<file path="config.mk">
export PLATFORM = asap7
export DESIGN_NAME = sys_bus_ctrl_flat
export DESIGN_NICKNAME = d
export VERILOG_FILES = /design/src/rtl/sys_bus_pkg.sv /design/src/rtl/sys_bus_ctrl_if.sv /design/src/rtl/tx_fifo.sv /design/src/rtl/sys_bus_ctrl.sv /design/src/flat_wrapper.sv
export SDC_FILE = /design/constraint.sdc
export NUM_CORES = 1
export LEC_CHECK = 0
export ABC_AREA = 1
export BUFFER_PORTS_ARGS = -buffer_cell BUFx2_ASAP7_75t_R
export CAP_MARGIN = 20
export CORE_MARGIN = 1
export CORE_UTILIZATION = 50
export CORNER = WC
export DETAILED_ROUTE_END_ITERATION = 10
export GPL_ROUTABILITY_DRIVEN = 0
export GPL_TIMING_DRIVEN = 0
export PLACE_DENSITY = 0.79
export SYNTH_ARGS = -nofsm -noshare
export SYNTH_HDL_FRONTEND = slang
export SYNTH_SLANG_ARGS = --single-unit
export TNS_END_PERCENT = 50
</file>
<file path="constraint.sdc">
# times in ps, capacitances in fF
create_clock -name ph2 -period 420 [get_ports ph2]
set_input_delay 63 -clock ph2 [delete_from_list [all_inputs] [get_ports ph2]]
set_output_delay 63 -clock ph2 [all_outputs]
set_load 5 [all_outputs]
</file>
<file path="src/rtl/sys_bus_pkg.sv">
// Address-map defaults, I/O page offsets, STATUS/CTRL bit positions and region decode shared by the bus stage.
package sys_bus_pkg;

  localparam logic [15:0] RAM_TOP_DEF  = 16'h7FFF;
  localparam logic [15:0] IO_BASE_DEF  = 16'h8000;
  localparam logic [15:0] ROM_BASE_DEF = 16'hC000;

  localparam logic [7:0] OFF_TXDATA    = 8'h00;
  localparam logic [7:0] OFF_STATUS    = 8'h01;
  localparam logic [7:0] OFF_RELOAD_LO = 8'h02;
  localparam logic [7:0] OFF_RELOAD_HI = 8'h03;
  localparam logic [7:0] OFF_CTRL      = 8'h04;
  localparam logic [7:0] OFF_ACK       = 8'h05;
  localparam logic [7:0] OFF_COUNT_LO  = 8'h06;
  localparam logic [7:0] OFF_COUNT_HI  = 8'h07;
  // Unmapped offset used as the "no I/O write this cycle" selector
  localparam logic [7:0] OFF_NONE      = 8'hFF;

  localparam int ST_FULL   = 0;
  localparam int ST_EMPTY  = 1;
  localparam int ST_FLAG   = 2;
  localparam int ST_OVF    = 3;
  localparam int CTRL_EN   = 0;
  localparam int CTRL_AUTO = 1;
  localparam int CTRL_IEN  = 2;

  typedef enum logic [1:0] {
    REG_RAM  = 2'd0,
    REG_ROM  = 2'd1,
    REG_IO   = 2'd2,
    REG_NONE = 2'd3
  } region_e;

  function automatic region_e decode_region(input logic [15:0] addr, input logic [15:0] ram_top,
                                            input logic [15:0] io_base, input logic [15:0] rom_base);
    region_e r;
    if (addr <= ram_top) r = REG_RAM;
    else if (addr >= rom_base) r = REG_ROM;
    else if (addr[15:8] == io_base[15:8]) r = REG_IO;
    else r = REG_NONE;
    return r;
  endfunction

endpackage

</file>
<file path="src/rtl/sys_bus_ctrl_if.sv">
// Core-facing bus plus RAM/ROM and TX-consumer signals of the system bus stage.
interface sys_bus_ctrl_if;
  import sys_bus_pkg::*;

  logic [15:0] address;
  logic [7:0]  wdata;
  logic        read_en;
  logic [7:0]  rdata;
  logic        ram_cs;
  logic        ram_we;
  logic [7:0]  ram_rdata;
  logic        rom_cs;
  logic [7:0]  rom_rdata;
  logic [7:0]  tx_data;
  logic        tx_valid;
  logic        tx_ready;
  logic        irq;

  modport master (
    output address, wdata, read_en, ram_rdata, rom_rdata, tx_ready,
    input  rdata, ram_cs, ram_we, rom_cs, tx_data, tx_valid, irq
  );

  modport slave (
    input  address, wdata, read_en, ram_rdata, rom_rdata, tx_ready,
    output rdata, ram_cs, ram_we, rom_cs, tx_data, tx_valid, irq
  );
endinterface

</file>
<file path="src/rtl/tx_fifo.sv">
// Debug transmit byte FIFO with registered head byte and sticky overflow on push-while-full.
module tx_fifo #(
  parameter int DEPTH = 4
) (
  input  logic       clk,
  input  logic       reset,
  input  logic       push_i,
  input  logic       pop_ready_i,
  input  logic       clr_ovf_i,
  input  logic [7:0] wdata_i,
  output logic [7:0] tx_data_o,
  output logic       tx_valid_o,
  output logic       full_o,
  output logic       empty_o,
  output logic [4:0] count_o,
  output logic       overflow_o
);
  localparam int AW = (DEPTH > 1) ? $clog2(DEPTH) : 1;
  localparam int CW = AW + 1;
  localparam logic [CW-1:0] DEPTH_C = CW'(DEPTH);

  logic [7:0]    mem_q [DEPTH];
  logic [AW-1:0] rd_ptr_q, rd_ptr_d, wr_ptr_q, wr_ptr_d;
  logic [CW-1:0] count_q, count_d;
  logic [7:0]    tx_data_q, tx_data_d;
  logic          tx_valid_q, ovf_q, ovf_d;
  logic          full_s, pop_s, push_acc_s;

  assign full_s     = (count_q == DEPTH_C);
  assign pop_s      = tx_valid_q & pop_ready_i;
  assign push_acc_s = push_i & (~full_s | pop_s);

  // Next pointers, occupancy, overflow and the head byte that tx_data will show next cycle
  always_comb begin
    rd_ptr_d  = rd_ptr_q;
    wr_ptr_d  = wr_ptr_q;
    count_d   = count_q;
    ovf_d     = ovf_q;
    tx_data_d = 8'h00;
    if (pop_s) rd_ptr_d = rd_ptr_q + AW'(1);
    else rd_ptr_d = rd_ptr_q;
    if (push_acc_s) wr_ptr_d = wr_ptr_q + AW'(1);
    else wr_ptr_d = wr_ptr_q;
    case ({push_acc_s, pop_s})
      2'b10:   count_d = count_q + CW'(1);
      2'b01:   count_d = count_q - CW'(1);
      default: count_d = count_q;
    endcase
    if (clr_ovf_i) ovf_d = 1'b0;
    else if (push_i & full_s & ~pop_s) ovf_d = 1'b1;
    else ovf_d = ovf_q;
    // A byte written into the slot that becomes the head must bypass the array
    if (count_d == {CW{1'b0}}) tx_data_d = 8'h00;
    else if (push_acc_s && (rd_ptr_d == wr_ptr_q)) tx_data_d = wdata_i;
    else tx_data_d = mem_q[rd_ptr_d];
  end

  // Control state and registered head byte
  always_ff @(posedge clk) begin
    if (reset) begin
      rd_ptr_q   <= {AW{1'b0}};
      wr_ptr_q   <= {AW{1'b0}};
      count_q    <= {CW{1'b0}};
      tx_data_q  <= 8'h00;
      tx_valid_q <= 1'b0;
      ovf_q      <= 1'b0;
    end else begin
      rd_ptr_q   <= rd_ptr_d;
      wr_ptr_q   <= wr_ptr_d;
      count_q    <= count_d;
      tx_data_q  <= tx_data_d;
      tx_valid_q <= (count_d != {CW{1'b0}});
      ovf_q      <= ovf_d;
    end
  end

  // Storage array
  always_ff @(posedge clk) begin
    if (push_acc_s) mem_q[wr_ptr_q] <= wdata_i;
  end

  assign tx_data_o  = tx_data_q;
  assign tx_valid_o = tx_valid_q;
  assign full_o     = full_s;
  assign empty_o    = ~tx_valid_q;
  assign count_o    = 5'(count_q);
  assign overflow_o = ovf_q;
endmodule

</file>
<file path="src/rtl/sys_bus_ctrl.sv">
// System bus stage: RAM/ROM/I-O decode, read mux, TX FIFO and interval timer behind the 6502 core.
// Define SYS_BUS_TIMER_EN to build the timer; otherwise offsets 0x02-0x07 read 0 and irq is tied low.
module sys_bus_ctrl
  import sys_bus_pkg::*;
#(
  parameter int          FIFO_DEPTH = 4,
  parameter logic [15:0] IO_BASE    = IO_BASE_DEF,
  parameter logic [15:0] ROM_BASE   = ROM_BASE_DEF,
  parameter logic [15:0] RAM_TOP    = RAM_TOP_DEF
) (
  input logic           ph2,
  input logic           reset,
  sys_bus_ctrl_if.slave bus
);
  region_e    region_s;
  logic       io_wr_s;
  logic [7:0] off_s, wr_off_s, io_rd_s, timer_rd_s, status_s, tx_data_s;
  logic       fifo_full_s, fifo_empty_s, fifo_ovf_s, tx_valid_s, flag_s;
  logic [4:0] fifo_cnt_s;
  logic [3:0] cnt_sat_s;

  assign region_s = decode_region(bus.address, RAM_TOP, IO_BASE, ROM_BASE);
  assign off_s    = bus.address[7:0];
  assign io_wr_s  = (region_s == REG_IO) & ~bus.read_en;
  assign wr_off_s = io_wr_s ? off_s : OFF_NONE;

  assign bus.ram_cs = (region_s == REG_RAM);
  assign bus.rom_cs = (region_s == REG_ROM);
  assign bus.ram_we = (region_s == REG_RAM) & ~bus.read_en;

  tx_fifo #(.DEPTH(FIFO_DEPTH)) u_tx_fifo (
    .clk        (ph2),
    .reset      (reset),
    .push_i     (wr_off_s == OFF_TXDATA),
    .pop_ready_i(bus.tx_ready),
    .clr_ovf_i  (wr_off_s == OFF_STATUS),
    .wdata_i    (bus.wdata),
    .tx_data_o  (tx_data_s),
    .tx_valid_o (tx_valid_s),
    .full_o     (fifo_full_s),
    .empty_o    (fifo_empty_s),
    .count_o    (fifo_cnt_s),
    .overflow_o (fifo_ovf_s)
  );
  assign bus.tx_data  = tx_data_s;
  assign bus.tx_valid = tx_valid_s;

`ifdef SYS_BUS_TIMER_EN
  logic [15:0] reload_q, reload_d, tcount_q, tcount_d;
  logic [2:0]  ctrl_q, ctrl_d;
  logic        flag_q, flag_d, irq_q, fire_s;

  assign fire_s = ctrl_q[CTRL_EN] & (tcount_q == 16'h0000);

  // Countdown/expiry first, then CPU writes so a same-cycle write overrides; ACK cannot beat a set
  always_comb begin
    reload_d = reload_q;
    tcount_d = tcount_q;
    ctrl_d   = ctrl_q;
    flag_d   = flag_q;
    if (fire_s) begin
      flag_d = 1'b1;
      if (ctrl_q[CTRL_AUTO]) tcount_d = reload_q;
      else ctrl_d[CTRL_EN] = 1'b0;
    end else if (ctrl_q[CTRL_EN]) begin
      tcount_d = tcount_q - 16'h0001;
    end else begin
      tcount_d = tcount_q;
    end
    case (wr_off_s)
      OFF_RELOAD_LO: reload_d[7:0] = bus.wdata;
      OFF_RELOAD_HI: begin
        reload_d[15:8] = bus.wdata;
        tcount_d       = {bus.wdata, reload_q[7:0]};
      end
      OFF_CTRL:      ctrl_d = bus.wdata[2:0];
      OFF_ACK:       flag_d = fire_s;
      default:       flag_d = flag_d;
    endcase
  end

  // Timer registers; irq is derived from next-state so it is purely registered
  always_ff @(posedge ph2) begin
    if (reset) begin
      reload_q <= 16'h0000;
      tcount_q <= 16'h0000;
      ctrl_q   <= 3'b000;
      flag_q   <= 1'b0;
      irq_q    <= 1'b0;
    end else begin
      reload_q <= reload_d;
      tcount_q <= tcount_d;
      ctrl_q   <= ctrl_d;
      flag_q   <= flag_d;
      irq_q    <= flag_d & ctrl_d[CTRL_IEN];
    end
  end

  always_comb begin
    timer_rd_s = 8'h00;
    case (off_s)
      OFF_RELOAD_LO: timer_rd_s = reload_q[7:0];
      OFF_RELOAD_HI: timer_rd_s = reload_q[15:8];
      OFF_CTRL:      timer_rd_s = {5'b00000, ctrl_q};
      OFF_COUNT_LO:  timer_rd_s = tcount_q[7:0];
      OFF_COUNT_HI:  timer_rd_s = tcount_q[15:8];
      default:       timer_rd_s = 8'h00;
    endcase
  end

  assign flag_s  = flag_q;
  assign bus.irq = irq_q;
`else
  assign timer_rd_s = 8'h00;
  assign flag_s     = 1'b0;
  assign bus.irq    = 1'b0;
`endif

  assign cnt_sat_s = (fifo_cnt_s > 5'd15) ? 4'hF : fifo_cnt_s[3:0];
  assign status_s  = {cnt_sat_s, fifo_ovf_s, flag_s, fifo_empty_s, fifo_full_s};

  // I/O page read mux: registered state only
  always_comb begin
    io_rd_s = 8'h00;
    case (off_s)
      OFF_STATUS:    io_rd_s = status_s;
      OFF_RELOAD_LO,
      OFF_RELOAD_HI,
      OFF_CTRL,
      OFF_COUNT_LO,
      OFF_COUNT_HI:  io_rd_s = timer_rd_s;
      default:       io_rd_s = 8'h00;
    endcase
  end

  // Read data returned to the core
  always_comb begin
    bus.rdata = 8'hFF;
    case (region_s)
      REG_RAM: bus.rdata = bus.ram_rdata;
      REG_ROM: bus.rdata = bus.rom_rdata;
      REG_IO:  bus.rdata = io_rd_s;
      default: bus.rdata = 8'hFF;
    endcase
  end
endmodule

</file>
<file path="src/flat_wrapper.sv">
// flat-port wrapper written by rule: the top's interface ports become plain ports
module sys_bus_ctrl_flat import sys_bus_pkg::*;
#(
  parameter int          FIFO_DEPTH = 4,
  parameter logic [15:0] IO_BASE    = IO_BASE_DEF,
  parameter logic [15:0] ROM_BASE   = ROM_BASE_DEF,
  parameter logic [15:0] RAM_TOP    = RAM_TOP_DEF
)
  (ph2, reset, bus_address, bus_wdata, bus_read_en, bus_ram_rdata, bus_rom_rdata, bus_tx_ready, bus_rdata, bus_ram_cs, bus_ram_we, bus_rom_cs, bus_tx_data, bus_tx_valid, bus_irq);
  sys_bus_ctrl_if bus_i ();
  input logic ph2;
  input logic reset;
  input wire logic [$bits(bus_i.address)-1:0] bus_address;
  input wire logic [$bits(bus_i.wdata)-1:0] bus_wdata;
  input wire logic [$bits(bus_i.read_en)-1:0] bus_read_en;
  input wire logic [$bits(bus_i.ram_rdata)-1:0] bus_ram_rdata;
  input wire logic [$bits(bus_i.rom_rdata)-1:0] bus_rom_rdata;
  input wire logic [$bits(bus_i.tx_ready)-1:0] bus_tx_ready;
  output wire logic [$bits(bus_i.rdata)-1:0] bus_rdata;
  output wire logic [$bits(bus_i.ram_cs)-1:0] bus_ram_cs;
  output wire logic [$bits(bus_i.ram_we)-1:0] bus_ram_we;
  output wire logic [$bits(bus_i.rom_cs)-1:0] bus_rom_cs;
  output wire logic [$bits(bus_i.tx_data)-1:0] bus_tx_data;
  output wire logic [$bits(bus_i.tx_valid)-1:0] bus_tx_valid;
  output wire logic [$bits(bus_i.irq)-1:0] bus_irq;
  assign bus_i.address = bus_address;
  assign bus_i.wdata = bus_wdata;
  assign bus_i.read_en = bus_read_en;
  assign bus_i.ram_rdata = bus_ram_rdata;
  assign bus_i.rom_rdata = bus_rom_rdata;
  assign bus_i.tx_ready = bus_tx_ready;
  assign bus_rdata = bus_i.rdata;
  assign bus_ram_cs = bus_i.ram_cs;
  assign bus_ram_we = bus_i.ram_we;
  assign bus_rom_cs = bus_i.rom_cs;
  assign bus_tx_data = bus_i.tx_data;
  assign bus_tx_valid = bus_i.tx_valid;
  assign bus_irq = bus_i.irq;
  sys_bus_ctrl #(.FIFO_DEPTH(FIFO_DEPTH), .IO_BASE(IO_BASE), .ROM_BASE(ROM_BASE), .RAM_TOP(RAM_TOP)) u_core (.ph2(ph2), .reset(reset), .bus(bus_i));
endmodule
</file>
* After elaboration in Yosys (flattened, before gate mapping)
Memories as Yosys holds them, arrays and structs flattened. A register that Yosys moved wholly into a read port is not among the register bits.
Index checks and enable logic that the tools add are counted.
** Cells by class
- Reductions and logical operators :: 6
- Shift-type cells :: 0
- Add/sub/neg operators :: 4
- Divide/modulo/power cells :: 0
- Mux-type cells :: 11
- Magnitude comparators :: 3
- Equality and inequality tests :: 8
- Multipliers :: 0
- Bitwise logic cells :: 11
** Operator list (number)
- one-hot mux 8 bit (3 select lines) :: 1
- == test 8 x 1 -> 1 bit (second input constant) :: 2
- >= comparator 16 bit (second input constant) :: 1
- less-or-equal comparator 16 x 15 -> 1 bit (second input constant) :: 1
- 2-to-1 mux 8 bit :: 2
- == test 8 bit (second input constant) :: 1
- logical NOT 8 bit :: 1
- AND 1 bit :: 6
- 2-to-1 mux 2 bit :: 3
- one-hot mux 3 bit (2 select lines) :: 1
- adder 2 x 1 -> 2 bit (second input constant) :: 2
- == test 2 x 1 -> 1 bit (second input constant) :: 2
- == test 2 bit (second input constant) :: 2
- > comparator 3 x 4 -> 1 bit (second input constant) :: 1
- 2-to-1 mux 4 bit :: 1
- NOT 1 bit :: 4
- OR reduction 2 bit :: 2
- adder 3 x 1 -> 3 bit (second input constant) :: 1
- == test 3 bit (second input constant) :: 1
- logical NOT 3 bit :: 1
- 2-to-1 mux 1 bit :: 3
- nonzero test 3 bit :: 1
- subtractor 3 x 1 -> 3 bit (second input constant) :: 1
- logical NOT 2 bit :: 1
- OR 1 bit :: 1
** Storage, ports and cells
- Memory bits (writable) :: 32
- Flip-flop bits (word level) :: 9
- Input port bits :: 44
- Memories :: 1
- Bits in read-only memories :: 0
- Output and inout bits :: 21
- Bits in latches :: 0
- Logic and storage cells :: 49
** Memory list
- u_core.u_tx_fifo.mem_q :: depth 4, width 8, rd ports 1, clocked after memory_dff 1, wr ports 1, RTL line tx_fifo.sv:22 : logic [7:0] mem_q [DEPTH];

* Depth between registers and ports, before layout
Gate-level depths: netlist (run 1).
- Depth in word-level cells :: 13
- Gate-level depth with buffers :: 11
- Gate-level depth less buffers :: 11

* Hierarchy
A second synthesis (run 1) with hierarchy kept.
** Unflattened totals
- Cell total of the unflattened synthesis :: 405
- Area total of the unflattened synthesis :: 48.027 µm²
** By module, submodules not included
- tx_fifo :: seq. area each 14.288 µm², area each 40.343 µm², instances 1, cells an instance 330
- sys_bus_ctrl :: seq. area each 0.000 µm², area each 7.684 µm², instances 1, cells an instance 75

* Worst setup path before layout (run 1)
Ideal clock, no wire load.
- Kind :: reg2reg
- Start point :: register u_core.u_tx_fifo.tx_valid_q (netlist: u_core.u_tx_fifo.tx_valid_o)
- End point :: register u_core.u_tx_fifo.tx_data_q[0] (netlist: u_core.u_tx_fifo.tx_data_o[0]), read port of u_core.u_tx_fifo.mem_q
- Arrival :: 436.8 ps
- Path buffers :: 0
- Slack :: -46.6 ps
- Stages on the path, launching flop included :: 10
- Period minus slack after synthesis :: 466.6 ps
- Cell sequence :: DFFHQNx1 > INVx4 > AND3x4 > XOR2x2 > XOR2x2 > NAND3x2 > INVx6 > NOR2x1 > NOR2x1 > AOI21x1
** Between the ends
- Longest elaborated chain between the ends :: 7
** RTL lines
- start, declared :: RTL line tx_fifo.sv:26 : logic tx_valid_q, ovf_q, ovf_d;
- start signal, assigned :: RTL line tx_fifo.sv:72 : tx_valid_q <= (count_d != {CW{1'b0}});
- AND 1 bit * :: RTL line tx_fifo.sv:30 : assign pop_s = tx_valid_q & pop_ready_i;
- OR 1 bit :: RTL line tx_fifo.sv:31 : assign push_acc_s = push_i & (~full_s | pop_s);
- AND 1 bit :: RTL line tx_fifo.sv:31
- == test 2 x 1 -> 1 bit / == test 2 bit (equally long branches) :: RTL line tx_fifo.sv:44 : case ({push_acc_s, pop_s})
- one-hot mux 3 bit (2 select lines) :: RTL line tx_fifo.sv:44
- logical NOT 3 bit :: RTL line tx_fifo.sv:53 : if (count_d == {CW{1'b0}}) tx_data_d = 8'h00;
- OR reduction 2 bit (no line)
- end, declared :: RTL line tx_fifo.sv:25 : logic [7:0] tx_data_q, tx_data_d;
Every way passes the cells marked *; elsewhere a longest branch is shown, timed or not.
A chain may end at the register's enable or synchronous reset.

* Worst setup path in the final report (run 1)
- Start point :: register u_core.u_tx_fifo.tx_valid_q (netlist: u_core.u_tx_fifo.tx_valid_o)
- End point :: register u_core.u_tx_fifo.tx_data_q[3] (netlist: u_core.u_tx_fifo.tx_data_o[3]), read port of u_core.u_tx_fifo.mem_q
Same word-level chain as after synthesis.

==> impl_results.md, run 1 <==
* Synthesized cell area at 41.03 um2
* WP buf/inv at 2
* # fillers at 430
* Fin crit share at 106.1%
* Slowest CP cell: DFFHQNx1
* Seq/Total Area, Yosys at 34.83%
* Die height at 11.06 um
* Worst Max-Slew Pin Slew at 126.5 ps
* Pint at 0.2251 mW
* Syn Nets at 373
* Number of port buffers at 62
* CP arrival at 506 ps
* Most frequent cell after synthesis: NOR2x1
* Seq pwr share at 36.4%
* FMAX at 2.244 GHz
* Post-DP HPWL at 587.8 um
* Ant diodes at 0
* Later-pin clock latency in the skew report at 87 ps
* Synthesized instance count at 329
* Post-Place Cell Area at 47.92 um2
* Post-synthesis async set-or-reset flop share at 0%
* Final net count at 463
* Slew margin rel. at 60.48%
* Power Total at 0.3738 mW
* Drt pass-1 iters at 3
* Main synth FF type: DFFHQNx1
* Synthesized flop and latch total at 49
* Synth-to-Final Area Change at 26.16%
* Largest net degree at the start of global routing at 17
* CP Cell Sequence: INVx4 -> AND3x4 -> XOR2x2 -> XOR2x2 -> NAND3x2 -> INVx6 -> NOR2x2 -> NOR2x1 -> AOI21x1
* Number of buffers created by CTS at 5
* Post-route setup TNS at -282.6 ps
* Clk pwr share at 14.8%
* Cell Pwr Density at 7223 nW/um2
* RSZ-0062 raised after global routing: true
* Worst Skew at 11.74 ps
* Critical path class: flop to flop
* CTS max path bufs at 2
* Clock sink count at 49
* Crit-path leading delay family: XOR/XNOR gates
* Xor and xnor area share after synthesis at 1.599%
* Max FO, Critical Path at 8
* CTS clk-pin slew, worst paths at 68 ps
* Hold Crit Class: primary input to flop
* Clock root buffer: BUFx2
* Simple-gate share of the synthesized area at 33.80%
* Largest family of logic cells by synthesized area: simple AND/OR/NAND/NOR gates
* Die width at 11.06 um
* Share of layout cells above drive strength 1 at 38.10%
* Site Rows at 33
* Final Core Density at 64.42%
* CP required at 481 ps
* GRT Overall Usage at 7.814%
* Vias per cell at 6.255
* Power share of the combinational group at 48.8%
* CTS tree: built
* Wirelength, routed at 758 um
* IO Pins at 65
* Cell taking the most area after synthesis: DFFHQNx1
* Sw Ratio at 39.62%
* CP Capture Type: flop
* Worst vdd ir at 0.002973 V
* Adder-Cell Fraction of Synth Area at 0%
* First-pass GRT wire length at 1279 um
* Unique masters post-synth at 32
* Via count at 3040
* Design area at 51.76 um2
* LEAKAGE at 658.4 nW
* Remaining Overflow, GRT at 0
* Post-synthesis compound-gate area fraction at 22.53%
* Worst Setup Start Kind: flop
* Failing checks: setup timing
* Post-synth top cells: 65 x NOR2x1, 49 x DFFHQNx1, 33 x AO21x1
* Vias in the first global route at 2878
* Synth top area cells: DFFHQNx1 35%, NOR2x1 14%, AO21x1 7.0%
* Routed Antenna Nets at 0
* Slew Limit Fails at 0
* Critical Path Max Stage Delay at 117 ps
* Final setup violation count at 18
* Area of the multi-input gates at 24.68 um2
* DIE AREA at 122.3 um2
* Most frequent CP cell: XOR2x2
* Routed len/inst at 1.560 um
* Max-cap viol count at 0
* Iter 0 DRT Violations at 68
* Synth warn at 1
* Status: finished with violations
* Place WS at -73.26 ps
* Initial Util at 51.06%
* Net switching power at 0.1481 mW
* DRC viols at 0
* Top-area cell type share of the netlist area at 34.83%
* Setup slack after layout at -25.55 ps
* H-tree depth at 2
* Area of the core at 80.35 um2
* Storage element area at 14.29 um2
* Final hold viol count at 0
* Syn Area/Cell at 0.1247 um2
* Fin crit period at 445.6 ps
## through the flow
| step | hold WS [ps] | instances |
|---|---|---|
| after floorplan | 75.72 | 329 |
| after global placement | 90.86 | 457 |
| final | 5.889 | 486 |
| after global routing | 0.5302 | 486 |
| after CTS | 2.187 | 483 |
| after detailed placement | 92.59 | 457 |
## power by group through the flow
| stage | Combinational [mW] | Clock, mW | Sequential, mW |
|---|---|---|---|
| after floorplan | 0.130 | 0 | 0.141 |
| after global placement | 0.159 | 0 | 0.142 |
| after detailed placement | 0.160 | 0 | 0.142 |
| after CTS | 0.177 | 0.0564 | 0.136 |
| after global routing | 0.191 | 0.0593 | 0.137 |
| final | 0.182 | 0.0555 | 0.136 |
## area by class of cell
type                            count  share of cell area [%]
Buffer                             12                   2.930
Clock buffer                        7                   1.239
Clock inverter                      1                  0.2254
Inverter                           37                   3.718
Multi-Input combinational cell    230                   47.69
Sequential cell                    49                   27.61
Tap cell                           66                   3.718
Tie cell                            1                 0.08451
Timing Repair Buffer               83                   12.79
## layout by cell type (no fill, tap or decap), types with 8 or more instances in the layout
cell type,count
NOR2x2,9
AND3x1,11
DFFHQNx1,49
AND4x1,9
OA21x2,10
NAND2x2,10
AOI22x1,8
AO21x1,33
OR3x1,8
NAND2x1,20
BUFx6f,10
AOI21x1,20
INVx1,27
NOR2x1,59
BUFx2,82
## cells by family after synthesis
group,count (synthesis)
buffers and inverters,50
other,1
flip-flops,49
XOR/XNOR,4
AO/OA/AOI/OAI,85
AND/OR/NAND/NOR,140
## registers in the layout, indices dropped and copies added, names as in the netlist
| name | count |
|---|---|
| u_core.u_tx_fifo.rd_ptr_q | 2 |
| u_core.u_tx_fifo.mem_q | 32 |
| u_core.u_tx_fifo.count_q | 3 |
| u_core.u_tx_fifo.tx_valid_o | 1 |
| u_core.u_tx_fifo.wr_ptr_q | 2 |
| u_core.u_tx_fifo.tx_data_o | 8 |
| u_core.u_tx_fifo.overflow_o | 1 |
## worst paths after layout
path | end | slack, ps | cells after the start | from
worst min register to register | u_core.u_tx_fifo.overflow_o$_SDFFE_PP0P_ | 91 | 1 | u_core.u_tx_fifo.overflow_o$_SDFFE_PP0P_
worst max register to register | u_core.u_tx_fifo.tx_data_o[3]$_SDFF_PP0_ | -26 | 9 | u_core.u_tx_fifo.tx_valid_o$_SDFF_PP0_
worst max-delay path | u_core.u_tx_fifo.tx_data_o[3]$_SDFF_PP0_ | -26 | 9 | u_core.u_tx_fifo.tx_valid_o$_SDFF_PP0_
worst min-delay path | u_core.u_tx_fifo.rd_ptr_q[1]$_SDFF_PP0_ | 6 | 2 | reset
## repair_timing
action,CTS,global route
setup buffers,17,2
endpoints found under the hold margin,0,1
pin swaps,16,13
cloned,2,1
gates resized for setup,14,13
setup endpoints to repair,48,46
hold buffers,0,1
## layer usage
metal / GRT usage, % / share of wire (%) / vias to the layer above / wire length [um]
M1: - / - / 1260 / -
M2: 18.29 / 40 / 1599 / 306
M3: 15.57 / 47 / 151 / 358
M4: 2.037 / 9.1 / 30 / 69
M5: 2.116 / 3.2 / 0 / 24
M6: 0 / 0 / 0 / 0
M7: 0 / 0 / - / 0
## worst reg2reg max path, stage delays in order (launching register included)
cell and delay, ps:
DFFHQNx1 117, INVx4 19, AND3x4 41, XOR2x2 62, XOR2x2 60, NAND3x2 34
INVx6 27, NOR2x2 20, NOR2x1 21, AOI21x1 20
Power figures use the tool's default switching activity.
==> run 2: changes to the inputs <==
CORE_UTILIZATION = 56   (was 50)
PLACE_DENSITY = 0.83   (was 0.79)
clock period = 430 ps   (was 420 ps; I/O delays follow)
==> impl_results.md, run 2 (same netlist as run 1, synthesis figures left out) <==
* Status: finished with violations
* Failing checks: setup timing
* Number of port buffers at 62
* WHS Path Cells at 2
* Critical path class: flop to flop
* Max reg flops at 32
* Post-DP HPWL at 593 um
* Fin crit share at 108.0%
* Worst vdd ir at 0.002751 V
* Via count at 3082
* Area of the core at 71.41 um2
* Max FO, Critical Path at 8
* Depth of the most critical reg-to-reg path at 10
* Later-pin clock latency in the skew report at 87 ps
* CTS tree: built
* Die width at 10.56 um
* Slew margin rel. at 55.93%
* CP arrival at 527 ps
* Vias in the first global route at 2889
* Largest net degree at the start of global routing at 17
* Commonest non-fill, non-tap cell in the layout: BUFx2
* Site Rows at 31
* RR Endpoint: u_core.u_tx_fifo.tx_data_o[7]$_SDFF_PP0_
* Clock root buffer: BUFx2
* RSZ-0062 raised after global routing: true
* Worst reg2reg startpoint: u_core.u_tx_fifo.tx_valid_o$_SDFF_PP0_
* Hold path startpoint: reset
* Post-route setup TNS at -335.7 ps
* H-tree depth at 2
* Drt pass-1 iters at 4
* R2r setup slk at -34 ps
* Worst Max-Slew Pin Slew at 141.0 ps
* Setup slack after layout at -34.48 ps
* Die height at 10.56 um
* Slew Limit Fails at 0
* CP Cell Sequence: BUFx3 -> INVx4 -> AND3x4 -> XOR2x2 -> XOR2x2 -> NAND3x2 -> INVx6 -> NOR2x1 -> NOR2x1 -> AOI21x1
* Max-cap viol count at 0
* CTS max path bufs at 2
* Biggest register: u_core.u_tx_fifo.mem_q
* Number of buffers created by CTS at 5
* Place WS at -66.30 ps
* CTS clk-pin slew, worst paths at 75 ps
* Final setup violation count at 18
* CP required at 492 ps
* Vias per cell at 6.421
* Cell Pwr Density at 7078 nW/um2
* DRC viols at 0
* Fin cells at 480
* LEAKAGE at 616.5 nW
* Ant diodes at 0
* Synth-to-Final Area Change at 22.96%
* Clock sink count at 49
* Critical Path Max Stage Delay at 105 ps
* Worst hold margin at 3.938 ps
* Fin crit period at 464.5 ps
* Share of layout cells above drive strength 1 at 35.17%
* Cells after DPL at 453
* CP Capture Type: flop
* DIE AREA at 111.5 um2
* Final hold viol count at 0
* Worst Setup Start Kind: flop
* Routed Antenna Nets at 0
* GRT Overall Usage at 8.625%
* Remaining Overflow, GRT at 0
* IO Pins at 65
* Routed len/inst at 1.594 um
* Final net count at 461
* Iter 0 DRT Violations at 88
* Hold EP: u_core.u_tx_fifo.overflow_o$_SDFFE_PP0P_
* Wirelength, routed at 765 um
* Commonest non-fill, non-tap cells in the layout: 82 x BUFx2, 62 x NOR2x1, 49 x DFFHQNx1
* First-pass GRT wire length at 1282 um
* Worst Skew at 11.47 ps
* Initial Util at 57.45%
* FMAX at 2.153 GHz
* Hold Crit Class: primary input to flop
* Slowest CP cell: DFFHQNx1
-- run 2: per-stage QoR --
stage          util, %  area, um2  total power [mW]
6_report         70.64      50.45            0.3571
5_1_grt          70.64      50.45            0.3691
4_1_cts          69.76      49.82            0.3558
3_5_place_dp     66.86      47.75            0.2951
3_3_place_gp     66.86      47.75            0.2935
2_1_floorplan        -      41.42            0.2656
-- run 2: layout make-up --
type | count | area (um2)
multi-input combinational | 231 | 24.47
inverter | 37 | 1.910
clock buffer | 6 | 0.4811
buffer | 11 | 1.137
clock inverter | 2 | 0.2187
fill | 378 | 20.97
tap | 62 | 1.808
tie | 1 | 0.04374
sequential | 49 | 14.29
timing repair buffer | 81 | 6.094
-- run 2: metal layers --
metal / global-route usage, % / vias to the layer above / wire length (um)
M7: 0 / - / 0
M5: 2.774 / 0 / 38
M4: 2.446 / 45 / 71
M2: 19.99 / 1619 / 305
M6: 0 / 0 / 0
M3: 16.76 / 163 / 350
M1: - / 1255 / -
-- run 2: critical path, delay by kind of cell, from the launching register on --
| family | cells | cell delay (ps) |
|---|---|---|
| AO/OA/AOI/OAI | 1 | 20 |
| AND/OR/NAND/NOR | 4 | 118 |
| XOR/XNOR | 2 | 123 |
| flip-flops | 1 | 105 |
| buffers and inverters | 3 | 74 |
-- run 2: worst max-delay path by stage --
stage	startpoint	end	slack, ps
after floorplan	u_core.u_tx_fifo.tx_valid_o$_SDFF_PP0_	u_core.u_tx_fifo.tx_data_o[0]$_SDFF_PP0_	-36
after detailed placement	u_core.u_tx_fifo.tx_valid_o$_SDFF_PP0_	u_core.u_tx_fifo.tx_data_o[3]$_SDFF_PP0_	-66
after global placement	u_core.u_tx_fifo.tx_valid_o$_SDFF_PP0_	u_core.u_tx_fifo.tx_data_o[3]$_SDFF_PP0_	-61
after CTS	u_core.u_tx_fifo.tx_valid_o$_SDFF_PP0_	u_core.u_tx_fifo.tx_data_o[7]$_SDFF_PP0_	-30
final	u_core.u_tx_fifo.tx_valid_o$_SDFF_PP0_	u_core.u_tx_fifo.tx_data_o[7]$_SDFF_PP0_	-34
after global routing	u_core.u_tx_fifo.tx_valid_o$_SDFF_PP0_	u_core.u_tx_fifo.tx_data_o[7]$_SDFF_PP0_	-48
-- run 2: what timing repair did --
item,4_1_cts,5_1_grt
setup buffers,12,7
hold buffers,0,0
setup endpoints to repair,48,29
pin swaps,5,8
gates resized for setup,6,2
gates cloned,2,1
-- run 2: where the power goes --
part	switching [mW]	total [mW]	internal, mW
logic	0.105	0.174	0.0684
registers	0.00486	0.132	0.127
clock network	0.0355	0.0511	0.0156
total	0.145	0.357	0.211
==> run 3: changes to the inputs <==
CTS_BUF_LIST = BUFx8_ASAP7_75t_R   (was unset)
SKIP_CTS_REPAIR_TIMING = 1   (was unset)
==> impl_results.md, run 3 (same netlist as run 1, synthesis figures left out) <==
* Die height at 10.56 um
* Cells after DPL at 453
* CTS clk-pin slew, worst paths at 26 ps
* Drt pass-1 iters at 4
* LEAKAGE at 651.2 nW
* DIE AREA at 111.5 um2
* Number of port buffers at 62
* Remaining Overflow, GRT at 0
* Crit-path leading delay family: XOR/XNOR gates
* Site Rows at 31
* CP required at 481 ps
* Hold Crit Class: primary input to flop
* Largest net degree at the start of global routing at 17
* Post-route setup TNS at -218.9 ps
* Worst Skew at 4.420 ps
* Initial Util at 57.45%
* Worst Setup Start Kind: flop
* Share of layout cells above drive strength 1 at 36.62%
* Worst vdd ir at 0.002669 V
* Failing checks: setup timing
* Vias per cell at 6.316
* Vias in the first global route at 2803
* Setup slack after layout at -26.91 ps
* Cell Pwr Density at 7499 nW/um2
* Routed Antenna Nets at 0
* Area of the core at 71.41 um2
* DRC viols at 0
* Number of buffers created by CTS at 5
* Critical Path Max Stage Delay at 106 ps
* Wirelength, routed at 776 um
* IO Pins at 65
* Max FO, Critical Path at 8
* CP arrival at 508 ps
* Later-pin clock latency in the skew report at 70 ps
* Final Core Density at 72.32%
* Synth-to-Final Area Change at 25.87%
* Ant diodes at 0
* Commonest non-fill, non-tap cell in the layout: BUFx2
* Routed len/inst at 1.590 um
* First-pass GRT wire length at 1227 um
* Via count at 3082
* Slew Limit Fails at 0
* Final hold viol count at 0
* # fillers at 369
* CP Capture Type: flop
* CTS tree: built
* Final setup violation count at 14
* Most frequent CP cell: XOR2x2
* Clock root buffer: BUFx8
* Biggest register: u_core.u_tx_fifo.mem_q
* Fin crit period at 456.9 ps
* GRT Overall Usage at 8.297%
* Commonest non-fill, non-tap cells in the layout: 86 x BUFx2, 63 x NOR2x1, 49 x DFFHQNx1
* FMAX at 2.189 GHz
* Final net count at 469
* H-tree depth at 2
* Critical path class: flop to flop
* Clock sink count at 49
* Post-DP HPWL at 593 um
* Iter 0 DRT Violations at 47
* CTS max path bufs at 2
* Die width at 10.56 um
* Fin cells at 488
* Status: finished with violations
* Fin crit share at 106.3%
* RSZ-0062 raised after global routing: true
* Max-cap viol count at 0
* WP buf/inv at 2
* Slowest CP cell: DFFHQNx1
* Slew margin rel. at 62.26%
* Worst Max-Slew Pin Slew at 120.8 ps
* CP Cell Sequence: INVx4 -> AND3x4 -> XOR2x2 -> XOR2x2 -> BUFx3 -> AND4x1 -> NOR2x1 -> AOI21x1
* Max reg flops at 32
run 3: cell count changes in the layout (fill, tap and decap cells not counted), sizes merged:
cell   change
XOR2       -2
BUF        +9
NAND2      +1
run 3: final timing paths:
| check | start | end | slack, ps | cells after the start |
|---|---|---|---|---|
| max | u_core.u_tx_fifo.tx_valid_o$_SDFF_PP0_ | u_core.u_tx_fifo.tx_data_o[2]$_SDFF_PP0_ | -27 | 8 |
| min | reset | u_core.u_tx_fifo.rd_ptr_q[1]$_SDFF_PP0_ | 32 | 2 |
| max reg2reg | u_core.u_tx_fifo.tx_valid_o$_SDFF_PP0_ | u_core.u_tx_fifo.tx_data_o[2]$_SDFF_PP0_ | -27 | 8 |
| min reg2reg | u_core.u_tx_fifo.mem_q[1][5]$_DFFE_PP_ | u_core.u_tx_fifo.mem_q[1][5]$_DFFE_PP_ | 98 | 2 |
run 3: power by group:
part	switching, mW	internal (mW)	leakage [nW]
registers	0.00630	0.128	147
clock network	0.0368	0.0398	23.7
logic	0.104	0.0718	480
total	0.148	0.239	651
run 3: area by class of cell:
cell class                      count  area [um2]  share of cell area (%)
Clock inverter                      2      0.2187                  0.4235
Buffer                             12       1.341                   2.597
Timing Repair Buffer               89       6.780                   13.13
Inverter                           37       1.910                   3.698
Clock buffer                        6       1.050                   2.033
Tap cell                           62       1.808                   3.501
Multi-Input combinational cell    230       24.20                   46.87
Tie cell                            1     0.04374                 0.08470
Sequential cell                    49       14.29                   27.67
run 3: metal layers:
layer | routed length (um) | vias up | GRT usage [%]
M2 | 293 | 1580 | 19.40
M7 | 0 | - | 0
M5 | 39 | 0 | 3.116
M6 | 0 | 0 | 0
M1 | - | 1273 | -
M4 | 80 | 42 | 2.556
M3 | 362 | 187 | 15.50
run 3: through the flow:
step | power (mW) | hold slack [ps] | instance area (um2) | setup WS [ps]
3_5_place_dp | 0.2951 | 96.72 | 47.75 | -66.30
3_3_place_gp | 0.2935 | 96.54 | 47.75 | -61.43
5_1_grt | 0.3992 | 32.89 | 51.64 | -38.50
6_report | 0.3873 | 32.38 | 51.64 | -26.91
4_1_cts | 0.3683 | 32.45 | 49.02 | -67.60
2_1_floorplan | 0.2656 | 77.22 | 41.42 | -36.11
